**src/rtl/insn_sequencer_if.sv**
```systemverilog
// Instruction-memory fetch channel: request handshake plus response.
// The sequencer is the master; the memory is the slave.
interface insn_sequencer_if #(
  parameter int XLEN = 32
);
  logic            imem_req_valid;
  logic            imem_req_ready;
  logic [XLEN-1:0] imem_addr;
  logic            imem_rsp_valid;
  logic [31:0]     imem_rsp_data;

  modport master (
    output imem_req_valid,
    output imem_addr,
    input  imem_req_ready,
    input  imem_rsp_valid,
    input  imem_rsp_data
  );

  modport slave (
    input  imem_req_valid,
    input  imem_addr,
    output imem_req_ready,
    output imem_rsp_valid,
    output imem_rsp_data
  );
endinterface

```
**src/rtl/insn_sequencer.sv**
```systemverilog
// Multi-cycle fetch/exec/writeback control FSM with a 32-entry regfile.
// Drives a combinational execution unit; halts on SYSTEM or bad opcodes.
module insn_sequencer #(
  parameter int          XLEN     = 32,
  parameter int unsigned RESET_PC = 0,
  parameter int          RETIRE_W = 32
) (
  input  logic                clk,
  input  logic                rst_n,
  insn_sequencer_if.master    imem,
  output logic [6:0]          ex_opcode,
  output logic [2:0]          ex_funct3,
  output logic [6:0]          ex_funct7,
  output logic [19:0]         ex_imm,
  output logic [XLEN-1:0]     ex_rs1,
  output logic [XLEN-1:0]     ex_rs2,
  input  logic                ex_rd_we,
  input  logic [XLEN-1:0]     ex_rd,
  output logic [XLEN-1:0]     pc,
  output logic [RETIRE_W-1:0] retired,
  output logic                halted,
  output logic                illegal,
  input  logic [4:0]          dbg_addr,
  output logic [XLEN-1:0]     dbg_data
);

  typedef enum logic [2:0] {
    S_FETCH,
    S_WAIT,
    S_EXEC,
    S_WB,
    S_HALT
  } state_t;

  localparam logic [6:0] OP_LUI = 7'b0110111;
  localparam logic [6:0] OP_ALU = 7'b0110011;
  localparam logic [6:0] OP_SYS = 7'b1110011;

  state_t          state;
  logic [31:0]     ir;
  logic [XLEN-1:0] rf [32];
  logic            wb_we;
  logic [XLEN-1:0] wb_data;
  logic            is_alu;
  logic            is_sys;

  // Request is a pure decode of the registered state, gated so it
  // stays low for the whole time reset is asserted.
  assign imem.imem_req_valid = rst_n && (state == S_FETCH);
  assign imem.imem_addr      = pc;

  assign ex_opcode = ir[6:0];
  assign ex_funct3 = ir[14:12];
  assign ex_funct7 = ir[31:25];
  assign ex_imm    = ir[31:12];
  assign ex_rs1    = rf[ir[19:15]];
  assign ex_rs2    = rf[ir[24:20]];

  // x0 is never written, so it reads back as zero everywhere.
  assign dbg_data = rf[dbg_addr];

  assign is_alu = (ir[6:0] == OP_LUI) || (ir[6:0] == OP_ALU);
  assign is_sys = (ir[6:0] == OP_SYS);

  // Sequencer FSM together with PC, counters, IR and regfile.
  always_ff @(posedge clk or negedge rst_n) begin
    if (!rst_n) begin
      state   <= S_FETCH;
      pc      <= XLEN'(RESET_PC);
      retired <= '0;
      halted  <= 1'b0;
      illegal <= 1'b0;
      ir      <= '0;
      wb_we   <= 1'b0;
      wb_data <= '0;
      for (int i = 0; i < 32; i++) begin
        rf[i] <= '0;
      end
    end else begin
      unique case (state)
        S_FETCH: begin
          if (imem.imem_req_ready) begin
            state <= S_WAIT;
          end
        end
        S_WAIT: begin
          if (imem.imem_rsp_valid) begin
            ir    <= imem.imem_rsp_data;
            state <= S_EXEC;
          end
        end
        S_EXEC: begin
          unique case (1'b1)
            is_alu: begin
              wb_we   <= ex_rd_we;
              wb_data <= ex_rd;
              state   <= S_WB;
            end
            is_sys: begin
              halted <= 1'b1;
              state  <= S_HALT;
            end
            default: begin
              halted  <= 1'b1;
              illegal <= 1'b1;
              state   <= S_HALT;
            end
          endcase
        end
        S_WB: begin
          if (wb_we && (ir[11:7] != 5'd0)) begin
            rf[ir[11:7]] <= wb_data;
          end
          pc      <= pc + XLEN'(4);
          retired <= retired + RETIRE_W'(1);
          state   <= S_FETCH;
        end
        S_HALT: begin
          state <= S_HALT;
        end
        default: begin
          state <= S_FETCH;
        end
      endcase
    end
  end

endmodule
```
**src/flat_wrapper.sv**
```systemverilog
// flat-port wrapper written by rule: the top's interface ports become plain ports
module insn_sequencer_flat 
#(
  parameter int          XLEN     = 32,
  parameter int unsigned RESET_PC = 0,
  parameter int          RETIRE_W = 32
)
  (clk, rst_n, ex_opcode, ex_funct3, ex_funct7, ex_imm, ex_rs1, ex_rs2, ex_rd_we, ex_rd, pc, retired, halted, illegal, dbg_addr, dbg_data, imem_imem_req_valid, imem_imem_addr, imem_imem_req_ready, imem_imem_rsp_valid, imem_imem_rsp_data);
  insn_sequencer_if #(.XLEN(XLEN)) imem_i ();
  input  logic clk;
  input  logic rst_n;
  output logic [6:0] ex_opcode;
  output logic [2:0] ex_funct3;
  output logic [6:0] ex_funct7;
  output logic [19:0] ex_imm;
  output logic [XLEN-1:0] ex_rs1;
  output logic [XLEN-1:0] ex_rs2;
  input  logic ex_rd_we;
  input  logic [XLEN-1:0] ex_rd;
  output logic [XLEN-1:0] pc;
  output logic [RETIRE_W-1:0] retired;
  output logic halted;
  output logic illegal;
  input  logic [4:0] dbg_addr;
  output logic [XLEN-1:0] dbg_data;
  output wire logic [$bits(imem_i.imem_req_valid)-1:0] imem_imem_req_valid;
  output wire logic [$bits(imem_i.imem_addr)-1:0] imem_imem_addr;
  input wire logic [$bits(imem_i.imem_req_ready)-1:0] imem_imem_req_ready;
  input wire logic [$bits(imem_i.imem_rsp_valid)-1:0] imem_imem_rsp_valid;
  input wire logic [$bits(imem_i.imem_rsp_data)-1:0] imem_imem_rsp_data;
  assign imem_imem_req_valid = imem_i.imem_req_valid;
  assign imem_imem_addr = imem_i.imem_addr;
  assign imem_i.imem_req_ready = imem_imem_req_ready;
  assign imem_i.imem_rsp_valid = imem_imem_rsp_valid;
  assign imem_i.imem_rsp_data = imem_imem_rsp_data;
  insn_sequencer #(.XLEN(XLEN), .RESET_PC(RESET_PC), .RETIRE_W(RETIRE_W)) u_core (.clk(clk), .rst_n(rst_n), .imem(imem_i), .ex_opcode(ex_opcode), .ex_funct3(ex_funct3), .ex_funct7(ex_funct7), .ex_imm(ex_imm), .ex_rs1(ex_rs1), .ex_rs2(ex_rs2), .ex_rd_we(ex_rd_we), .ex_rd(ex_rd), .pc(pc), .retired(retired), .halted(halted), .illegal(illegal), .dbg_addr(dbg_addr), .dbg_data(dbg_data));
endmodule
```
**config.mk**
```make
export PLATFORM = ihp-sg13g2
export DESIGN_NAME = insn_sequencer_flat
export DESIGN_NICKNAME = d
export VERILOG_FILES = /design/src/rtl/insn_sequencer_if.sv /design/src/rtl/insn_sequencer.sv /design/src/flat_wrapper.sv
export SDC_FILE = /design/constraint.sdc
export NUM_CORES = 2
export LEC_CHECK = 0
export BUFFER_PORTS_ARGS = -buffer_cell sg13g2_buf_4
export CAP_MARGIN = 10
export CORE_MARGIN = 20
export CORE_UTILIZATION = 40
export DETAILED_ROUTE_END_ITERATION = 8
export GPL_TIMING_DRIVEN = 0
export PLACE_DENSITY = 0.54
export SLEW_MARGIN = 40
export SYNTH_ARGS = -nofsm -noshare
export SYNTH_HDL_FRONTEND = slang
export SYNTH_SLANG_ARGS = --single-unit
```
**constraint.sdc**
```tcl
create_clock -name clk -period 2.3 [get_ports clk]
set_clock_uncertainty 0.1 [all_clocks]
set_input_delay 0.23 -clock clk [delete_from_list [all_inputs] [get_ports clk]]
set_output_delay 0.23 -clock clk [all_outputs]
set_load 0.005 [all_outputs]
```
**ihp-sg13g2_excerpts/config.mk**
```make
# Excerpt of ihp-sg13g2/config.mk
# A value set with ?= is a default, which the design's own settings replace.
export DONT_USE_CELLS += \
sg13g2_lgcp_1 \
sg13g2_sighold \
sg13g2_slgcp_1 \
sg13g2_dfrbp_2
export IO_PLACER_V ?= Metal2
export IO_PLACER_H ?= Metal3
export MIN_ROUTING_LAYER    ?= Metal2
export MAX_ROUTING_LAYER    ?= Metal5
```
**ihp-sg13g2_excerpts/tech.lef**
```lef
# Excerpt of ihp-sg13g2/lef/sg13g2_tech.lef
LAYER Metal2
  TYPE ROUTING ;
  DIRECTION VERTICAL ;
  PITCH 0.48 ;
  WIDTH 0.20 ;
END Metal2
LAYER Metal3
  TYPE ROUTING ;
  DIRECTION HORIZONTAL ;
  PITCH 0.42 ;
  WIDTH 0.20 ;
END Metal3
LAYER Metal4
  TYPE ROUTING ;
  DIRECTION VERTICAL ;
  PITCH 0.48 ;
  WIDTH 0.20 ;
END Metal4
LAYER Metal5
  TYPE ROUTING ;
  DIRECTION HORIZONTAL ;
  PITCH 0.42 ;
  WIDTH 0.20 ;
END Metal5
# Excerpt of ihp-sg13g2/lef/sg13g2_stdcell.lef
SITE CoreSite
  CLASS CORE ;
  SIZE 0.48 BY 3.78 ;
END CoreSite
```
**ihp-sg13g2_excerpts/setRC.tcl**
```tcl
# Excerpt of ihp-sg13g2/setRC.tcl
# kohm/um and pF/um, for estimates until the routed wires are extracted.
set_layer_rc -layer Metal2 -resistance 2.53519E-03 -capacitance 1.69121E-04
set_layer_rc -layer Metal3 -resistance 1.54329E-03 -capacitance 1.82832E-04
set_layer_rc -layer Metal4 -resistance 6.31424E-04 -capacitance 1.66454E-04
set_layer_rc -layer Metal5 -resistance 6.84051E-04 -capacitance 8.57431E-05
set_wire_rc -signal -resistance 2.07259E-03 -capacitance 1.73072E-04
set_wire_rc -clock -resistance 2.48603E-03 -capacitance 1.44812E-04
```
**ihp-sg13g2_excerpts/cells.lib**
```liberty
/* Parts of the Liberty data used for synthesis and timing (excerpt, values as in the source).
   Cells: for some kinds of gate, the type with the most instances after synthesis. Some cells of
   the worst setup path after synthesis are included. Delay tables are given for some arcs of that
   path, cut to the rows and columns near its slews and loads. Of an arc's conditions, only those
   that set its delay on the path are kept. Further tables are examples, with their first few index
   points only. Everything else is left out. */
/* ihp-sg13g2/lib/sg13g2_stdcell_typ_1p20V_25C.lib */
library (sg13g2_stdcell_typ_1p20V_25C) {
  delay_model : table_lookup;
  capacitive_load_unit (1,pf);
  leakage_power_unit : "1pW";
  time_unit : "1ns";
  voltage_unit : "1V";
  input_threshold_pct_fall : 50;
  input_threshold_pct_rise : 50;
  nom_temperature : 25;
  nom_voltage : 1.2;
  output_threshold_pct_fall : 50;
  output_threshold_pct_rise : 50;
  slew_lower_threshold_pct_fall : 20;
  slew_lower_threshold_pct_rise : 20;
  slew_upper_threshold_pct_fall : 80;
  slew_upper_threshold_pct_rise : 80;
  operating_conditions (sg13g2_stdcell_typ_1p20V_25C) {
    process : 1;
    temperature : 25;
    voltage : 1.2;
  }
  lu_table_template (TIMING_DELAY_7x7ds1) {
    variable_1 : input_net_transition;
    variable_2 : total_output_net_capacitance;
  }
  power_lut_template (passive_POWER_7x1ds1) {
    variable_1 : input_transition_time;
  }
  cell (sg13g2_a221oi_1) {
    area : 14.5152;
    pin (Y) {
      direction : "output";
      function : "!((A1*A2)+(B1*B2)+C1)";
      timing () {
        related_pin : "A2";
        timing_sense : negative_unate;
        timing_type : combinational;
        when : "(A1 * B1 * !B2 * !C1)";
        cell_rise (TIMING_DELAY_7x7ds1) {
          index_1 ("0.0186, 0.0966");
          index_2 ("0.001, 0.0234");
          values ( \
            "0.118621, 0.318279", \
            "0.148888, 0.349803" \
          );
        }
      }
    }
    pin (A1) {
      direction : "input";
      capacitance : 0.00296655;
    }
    pin (A2) {
      direction : "input";
      capacitance : 0.00300247;
    }
    pin (B1) {
      direction : "input";
      capacitance : 0.00292453;
    }
    pin (B2) {
      direction : "input";
      capacitance : 0.00302059;
    }
    pin (C1) {
      direction : "input";
      capacitance : 0.0028559;
    }
  }
  cell (sg13g2_buf_1) {
    area : 7.2576;
    cell_leakage_power : 110.317;
    pin (X) {
      direction : "output";
      function : "A";
    }
    pin (A) {
      direction : "input";
      capacitance : 0.00226339;
    }
  }
  cell (sg13g2_buf_4) {
    area : 14.5152;
    pin (X) {
      direction : "output";
      function : "A";
      timing () {
        related_pin : "A";
        timing_sense : positive_unate;
        timing_type : combinational;
        cell_rise (TIMING_DELAY_7x7ds1) {
          index_1 ("0.0186, 0.0966");
          index_2 ("0.001, 0.0936");
          values ( \
            "0.0708627, 0.146472", \
            "0.112562, 0.189354" \
          );
        }
      }
    }
    pin (A) {
      direction : "input";
      capacitance : 0.00370215;
    }
  }
  cell (sg13g2_dfrbpq_1) {
    area : 48.9888;
    cell_leakage_power : 510.516;
    pin (Q) {
      direction : "output";
      function : "IQ";
      timing () {
        related_pin : "CLK";
        timing_sense : non_unate;
        timing_type : rising_edge;
        cell_rise (TIMING_DELAY_7x7ds1) {
          index_1 ("0.0186, 0.0966, 0.174");
          index_2 ("0.001, 0.0234");
          values ( \
            "0.156312, 0.221556", \
            "0.193883, 0.259702", \
            "0.219552, 0.28525" \
          );
        }
      }
    }
    pin (CLK) {
      direction : "input";
      capacitance : 0.00276968;
      internal_power () {
        rise_power (passive_POWER_7x1ds1) {
          index_1 ("0.0186, 0.0966");
          values ( \
            "0.0110468, 0.0106605" \
          );
        }
      }
    }
    pin (D) {
      direction : "input";
      capacitance : 0.00141962;
    }
    pin (RESET_B) {
      direction : "input";
      capacitance : 0.00508666;
    }
    ff (IQ,IQN) {
      clear : "RESET_B'";
      clocked_on : "CLK";
      next_state : "D";
    }
  }
  cell (sg13g2_inv_1) {
    area : 5.4432;
    pin (Y) {
      direction : "output";
      function : "!(A)";
      timing () {
        related_pin : "A";
        timing_sense : negative_unate;
        timing_type : combinational;
        cell_fall (TIMING_DELAY_7x7ds1) {
          index_1 ("0.0966, 0.174, 0.3294");
          index_2 ("0.001, 0.0234");
          values ( \
            "0.0396842, 0.11785", \
            "0.0504068, 0.151895", \
            "0.0639681, 0.20284" \
          );
        }
      }
    }
    pin (A) {
      direction : "input";
      capacitance : 0.00286745;
    }
  }
  cell (sg13g2_mux2_1) {
    area : 18.144;
    cell_leakage_power : 246.339;
    pin (X) {
      direction : "output";
      function : "(!S*A0)+(S*A1)";
    }
    pin (A0) {
      direction : "input";
      capacitance : 0.00278055;
    }
    pin (A1) {
      direction : "input";
      capacitance : 0.00288461;
    }
    pin (S) {
      direction : "input";
      capacitance : 0.00505031;
    }
  }
  cell (sg13g2_mux4_1) {
    area : 38.1024;
    pin (X) {
      direction : "output";
      function : "(A0*(!S0*!S1))+(A1*(S0*!S1))+(A2*(!S0*S1))+(A3*(S0*S1))";
      timing () {
        related_pin : "A3";
        timing_sense : positive_unate;
        timing_type : combinational;
        cell_fall (TIMING_DELAY_7x7ds1) {
          index_1 ("0.0186, 0.0966");
          index_2 ("0.001, 0.0234");
          values ( \
            "0.171646, 0.252591", \
            "0.202228, 0.283032" \
          );
        }
      }
    }
    pin (A0) {
      direction : "input";
      capacitance : 0.0027824;
    }
    pin (A1) {
      direction : "input";
      capacitance : 0.00275974;
    }
    pin (A2) {
      direction : "input";
      capacitance : 0.00278105;
    }
    pin (A3) {
      direction : "input";
      capacitance : 0.00284281;
    }
    pin (S0) {
      direction : "input";
      capacitance : 0.00824878;
    }
    pin (S1) {
      direction : "input";
      capacitance : 0.00501805;
    }
  }
  cell (sg13g2_nand2_1) {
    area : 7.2576;
    cell_leakage_power : 81.2456;
    pin (Y) {
      direction : "output";
      function : "!(A*B)";
    }
    pin (A) {
      direction : "input";
      capacitance : 0.00288593;
    }
    pin (B) {
      direction : "input";
      capacitance : 0.00297812;
    }
  }
}
```
# After elaboration in Yosys (flattened, before gate mapping)
# Cells that the tools add are included.
word_totals:
  out_inout_bits: 232
  elab_cells: 91
  inputBits: 74
  reg_bits: 1158
classes:
  n_lt_le_gt_ge: 5
  muxes: 16
  n_addsub: 2
  n_bitwise: 6
  eq_ne: 9
  n_reduce_logical: 13
ops:
  columns: ["op", "count"]
  rows:
  - ["bitwise mux 1024 bit", 1]
  - ["binary-select mux 32 bit (select 5 bit)", 3]
  - ["two-way mux 32 bit", 7]
  - ["demux 32 bit (select 5 bit)", 1]
  - ["adder 32 x 1 -> 32 bit (second input constant)", 1]
  - ["adder 32 x 3 -> 32 bit (second input constant)", 1]
  - ["greater-or-equal comparator 6 bit (second input constant)", 4]
  - ["NOT 5 -> 6 bit", 4]
  - ["== test 7 x 6 -> 1 bit (second input constant)", 2]
  - ["case mux 3 bit (4 select lines)", 1]
  - ["AND reduction 2 bit", 6]
  - ["two-way mux 3 bit", 3]
  - ["== test 7 bit (second input constant)", 1]
  - ["== test 3 x 2 -> 1 bit (second input constant)", 2]
  - ["< comparator 6 x 1 -> 1 bit (second input constant)", 1]
  - ["nonzero test 5 bit", 1]
  - ["!= test 2 bit (second input constant)", 2]
  - ["== test 3 x 1 -> 1 bit (second input constant)", 1]
  - ["== test 3 bit (second input constant)", 1]
  - ["logical AND 1 bit", 3]
  - ["logical NOT 3 bit", 1]
  - ["NOT 1 bit", 2]
  - ["OR reduction 2 bit", 1]
  - ["logical OR 1 bit", 1]

# Logic depth before layout (Yosys ltp)
logic_depth:
  ltp_word: 6
  ltp_mapped: 10
  ltp_nobuf: 5

# Worst setup path after synthesis
# No wires, ideal clock.
synth_timing:
  path_type: "reg-to-output"
  startpoint: "reg u_core.ir[22]"
  endpoint: "out ex_rs2[31]"
  arrival_time_ns: 1.297
  path_buffers: 2
  path_stages_with_launch: 7
  setup_slack_ns: 0.673
  cell_sequence: "dfrbpq_1 > buf_4 > buf_1 > mux4_1 > mux4_1 > a221oi_1 > inv_1"
synth_between:
  elab_chain_cells: 4
synth_rtl:
  columns: ["item", "line", "rtl"]
  rows:
  - ["start: declaration", "insn_sequencer.sv:40", "logic [31:0] ir;"]
  - ["start signal: assignment", "insn_sequencer.sv:88", "ir <= imem.imem_rsp_data;"]
  - ["NOT 5 -> 6 bit (implied by the code)", "insn_sequencer.sv:57", "assign ex_rs2 = rf[ir[24:20]];"]
  - ["binary-select mux 32 bit (select 5 bit)", "insn_sequencer.sv:57", null]
  - ["two-way mux 32 bit (implied by the code) (2 in a row)", "insn_sequencer.sv:57", null]
  - ["end: declaration", "flat_wrapper.sv:17", "output logic [XLEN-1:0] ex_rs2;"]
# No other way between the ends. The select of a mux whose other input is x is not followed.

# Final worst setup path
layout_timing:
  startpoint: "reg u_core.ir[17]"
  endpoint: "out ex_rs1[30]"
layout_between:
  elab_chain_cells: 4
layout_rtl:
  columns: ["item", "line", "rtl"]
  rows:
  - ["NOT 5 -> 6 bit (implied by the code)", "insn_sequencer.sv:56", "assign ex_rs1 = rf[ir[19:15]];"]
  - ["binary-select mux 32 bit (select 5 bit)", "insn_sequencer.sv:56", null]
  - ["two-way mux 32 bit (implied by the code) (2 in a row)", "insn_sequencer.sv:56", null]
  - ["end: declaration", "flat_wrapper.sv:16", "output logic [XLEN-1:0] ex_rs1;"]
# No other way between the ends. The select of a mux whose other input is x is not followed.

# Cells and area after synthesis, for the excerpt's cell types
synth_cell_usage:
  columns: ["cell_type", "count", "total_area_um2"]
  rows:
  - ["mux2_1", 1314, 23841.2]
  - ["dfrbpq_1", 1124, 55063.4]
  - ["mux4_1", 692, 26366.9]
  - ["buf_1", 349, 2532.9]
  - ["nand2_1", 187, 1357.2]
  - ["a221oi_1", 76, 1103.2]
  - ["buf_4", 68, 987.0]
  - ["inv_1", 36, 196.0]
  - ["types not in the excerpt (30)", 1043, 11831.6]
  - ["all cells", 4889, 123279.3]

# Cell delays on the worst setup path before layout
# No wires, ideal clock.
synth_launch:
  path_type: "reg-to-output"
  launch_clock_arrival_ns: 0.0000
synth_arcs:
  columns: ["cell_type", "pins", "edge_in_out", "in_slew_ns", "load_pF", "arc_delay_ns"]
  rows:
  - ["dfrbpq_1", "CLK to Q", "rise to rise", 0.0000, 0.0062, 0.1623]
  - ["buf_4", "A to X", "rise to rise", 0.0369, 0.0194, 0.0958]
  - ["buf_1", "A to X", "rise to rise", 0.0373, 0.0983, 0.3322]
  - ["mux4_1", "S0 to X", "rise to fall", 0.4060, 0.0028, 0.3170]
  - ["mux4_1", "A3 to X", "fall to fall", 0.0460, 0.0030, 0.1894]
  - ["a221oi_1", "A2 to Y", "fall to rise", 0.0404, 0.0029, 0.1442]
  - ["inv_1", "A to Y", "rise to fall", 0.1085, 0.0050, 0.0559]
synth_capture:
  arrival_time_ns: 1.2968
  required_ns: 1.9700
  setup_slack_ns: 0.6732

==> impl_metrics.ini <==
[floorplanning]
die-height_um = 595
die_w_um = 595
initial_utilization_pct = 40.3
io_pins = 306
nWellTaps = 0
coreArea_mm2 = 0.306
num_rows = 146
dieArea_mm2 = 0.354

[grt]
grt_pass1_wl_um = 746000
grt-busiest-layer = Metal2
grt_use_metal3_pct = 33.4
antenna_found_initial = 7
grt_start_max_net_pins = 17
overflow = 0
grt_use_metal4_pct = 10.4
grt_pass1_vias = 54400
grt_use_metal2_pct = 41.7
track_usage_pct = 21.5

[synthesis]
yosys.area_share.simple_pct = 4.02
yosys.area.top_type = dfrbpq_1
synth_area_per_cell_um2 = 25.2
ys_ff_latch = 1124
yosysTopAreaCellShare_pct = 44.7
ys_seq_area_share_pct = 44.7
synth-xor-area-share_pct = 0.730
synth_compound_area_share_pct = 3.40
synthDistinctLibCells = 38
synth_ff_type = dfrbpq_1
yosysMostFrequentCell = mux2_1
syn_area_mm2 = 0.123
yosysWarnings = 1
synth_mux_area_share_pct = 40.7
syn_inst = 4889
synth_comb_area_leader = multiplexers
synthTopCellsByCount = mux2_1, dfrbpq_1, mux4_1
synth_area_leaders = dfrbpq_1, mux4_1, mux2_1, buf_1, buf_8

[layout]
layout-drive-gt1-share_pct = 24.1
fin_cells = 6411
n_fill_cell = 15500
layout.nets = 6471
final_core_util_pct = 52.1
areaGrowthSynthToFinish_pct = 29.5

[setup_path]
cp_top_family = buffers and inverters
path_class = reg -> out
crit_path_start = u_core.ir[17]
cp_num_buf_inv = 10
r2r-start = u_core.state[2]
end_kind = primary output
arrival_ns = 2.36
worstPathRequired_ns = 1.97
cp_slowest_cell = a221oi_1
cp_common_cell = buf_16
critPathMaxFanout = 3
worst_setup_path_start_kind = register
slowest_delay_ns = 0.38
crit_chain = buf_8 > buf_16 > buf_16 > buf_2 > buf_8 > buf_16 > buf_16 > buf_16 > buf_16 > mux4_1 > mux2_1 > nand2_1 > a221oi_1 > buf_4

[sta]
maxSlewViolCount = 0
hold_viol_final = 0
maxSlewHeadroom_pct = 69.1
max_freq_mhz = 371
drv_fanout = 3
finalWorstSetupSlack_ns = -0.394
setup_violations = 67
tightest_slew_ns = 0.774
fin_crit_ns = 2.69
rsz0062_at_grt = true
hold-worst-slack_ns = 0.177
timing.final.crit_share_pct = 117

[min_path]
min_path_type = reg -> reg
worstHoldStart = u_core.retired[31]

[pwr]
peakVddDrop_mv = 22.9
p_total_w = 0.0985
p_per_area_mw_per_mm2 = 617
p_leak_nw = 10800

[clock_tree]
cts_max_level = 5
numCtsBuffers = 190
clock_latency_ns = 0.45
cts_buffer_depth = 4
cts.root.buffer_cell = buf_16
cts_tree = built
path_clk_slew_ns = 0.02
cts_sinks = 1124

[placed_design]
hpwlAfterDp_um = 472000
pre_cts_ws_ns = -3.00
place_congestion = 0.585
port_buffers = 297
dp.cells = 5853

[drt]
drtIter0Drc = 8740
first_pass_iters = 5
totalWireLength_um = 610000
post_drt_wl_per_cell_um = 95.1
drc = 0
vias = 59400
vias_per_cell = 9.27
ant_nets = 0

[flow_run]
cap_viol_max_count = 0

[outcome]
violations = fanout limit, setup timing
outcome = complete, but fails checks
final cells by class:
cell class / instances / area, um2 / share of cell area [%]
Clock inverter: 1 / 10.9 / 0.00682
Multi-Input combinational cell: 3022 / 60500 / 37.9
Inverter: 37 / 220 / 0.137
Timing Repair Buffer: 1338 / 23000 / 14.4
Antenna cell: 2 / 10.9 / 0.00682
Clock buffer: 203 / 9210 / 5.77
Buffer: 680 / 11600 / 7.27
Tie cell: 4 / 29.0 / 0.0182
Sequential cell: 1124 / 55100 / 34.5
worst paths after layout:
check / depth (start not counted) / end / slack [ns]
worst max-delay path: 14 / ex_rs1[30] / -0.39
worst min-delay path: 1 / u_core.retired[31] / 0.18
worst max register to register: 12 / u_core.rf[689] / 0.06
min in group asynchronous: 3 / u_core.rf[766] / 0.50
worst min register to register: 1 / u_core.retired[31] / 0.18
max in group asynchronous: 7 / u_core.rf[900] / 0.38
layer usage:
layer	part of all wire, %	up-vias	wire length (um)
Metal4	17	852	107000
Metal2	37	29500	224000
Metal5	3.8	-	23200
Metal3	42	5727	255000
Metal1	-	23400	-
timing repair:
action | in CTS | in global routing
hold buffers | 69 | 0
gates cloned | 0 | 0
endpoints found under the hold margin | 67 | 0
setup buffers | 210 | 107
pin swaps | 107 | 99
endpoints found under the setup margin | 313 | 359
resized for setup | 1558 | 233
state kept, by name, summed over array words and instances (netlist names):
register	count
u_core.state	3
u_core.ir	32
u_core.retired	32
u_core.illegal	1
u_core.rf	992
u_core.wb_we	1
u_core.imem.imem_addr	30
u_core.halted	1
u_core.wb_data	32
per-stage QoR:
| step | area [um2] | TNS, ns |
|---|---|---|
| finish | 160000 | -10.0 |
| global route | 160000 | -23.96 |
| CTS | 157000 | -18.62 |
| detailed placement | 133000 | -240.07 |
| global placement | 128000 | -6754.39 |
| floorplan | 123000 | 0 |
where the power goes:
part / total, W / internal (W) / switching [W]
registers: 0.0317 / 0.0300 / 0.00170
clock network: 0.0198 / 0.0129 / 0.00696
logic: 0.0470 / 0.0250 / 0.0221
cells by family after synthesis:
group | Yosys count
buffers and inverters | 742
AND/OR/NAND/NOR | 567
flip-flops | 1124
multiplexers | 2006
other | 1
XOR/XNOR | 62
AO/OA/AOI/OAI | 387
cells in the final DEF (no fill, tap or decap), types with 76 or more instances in the layout:
cell	n
a221oi_1	76
a22oi_1	148
buf_1	708
buf_16	470
buf_2	194
buf_4	433
buf_8	347
dfrbpq_1	1114
mux2_1	1305
mux4_1	692
nand2_1	148
nand2b_1	86
o21ai_1	144
(Power assumes the default switching activity.)
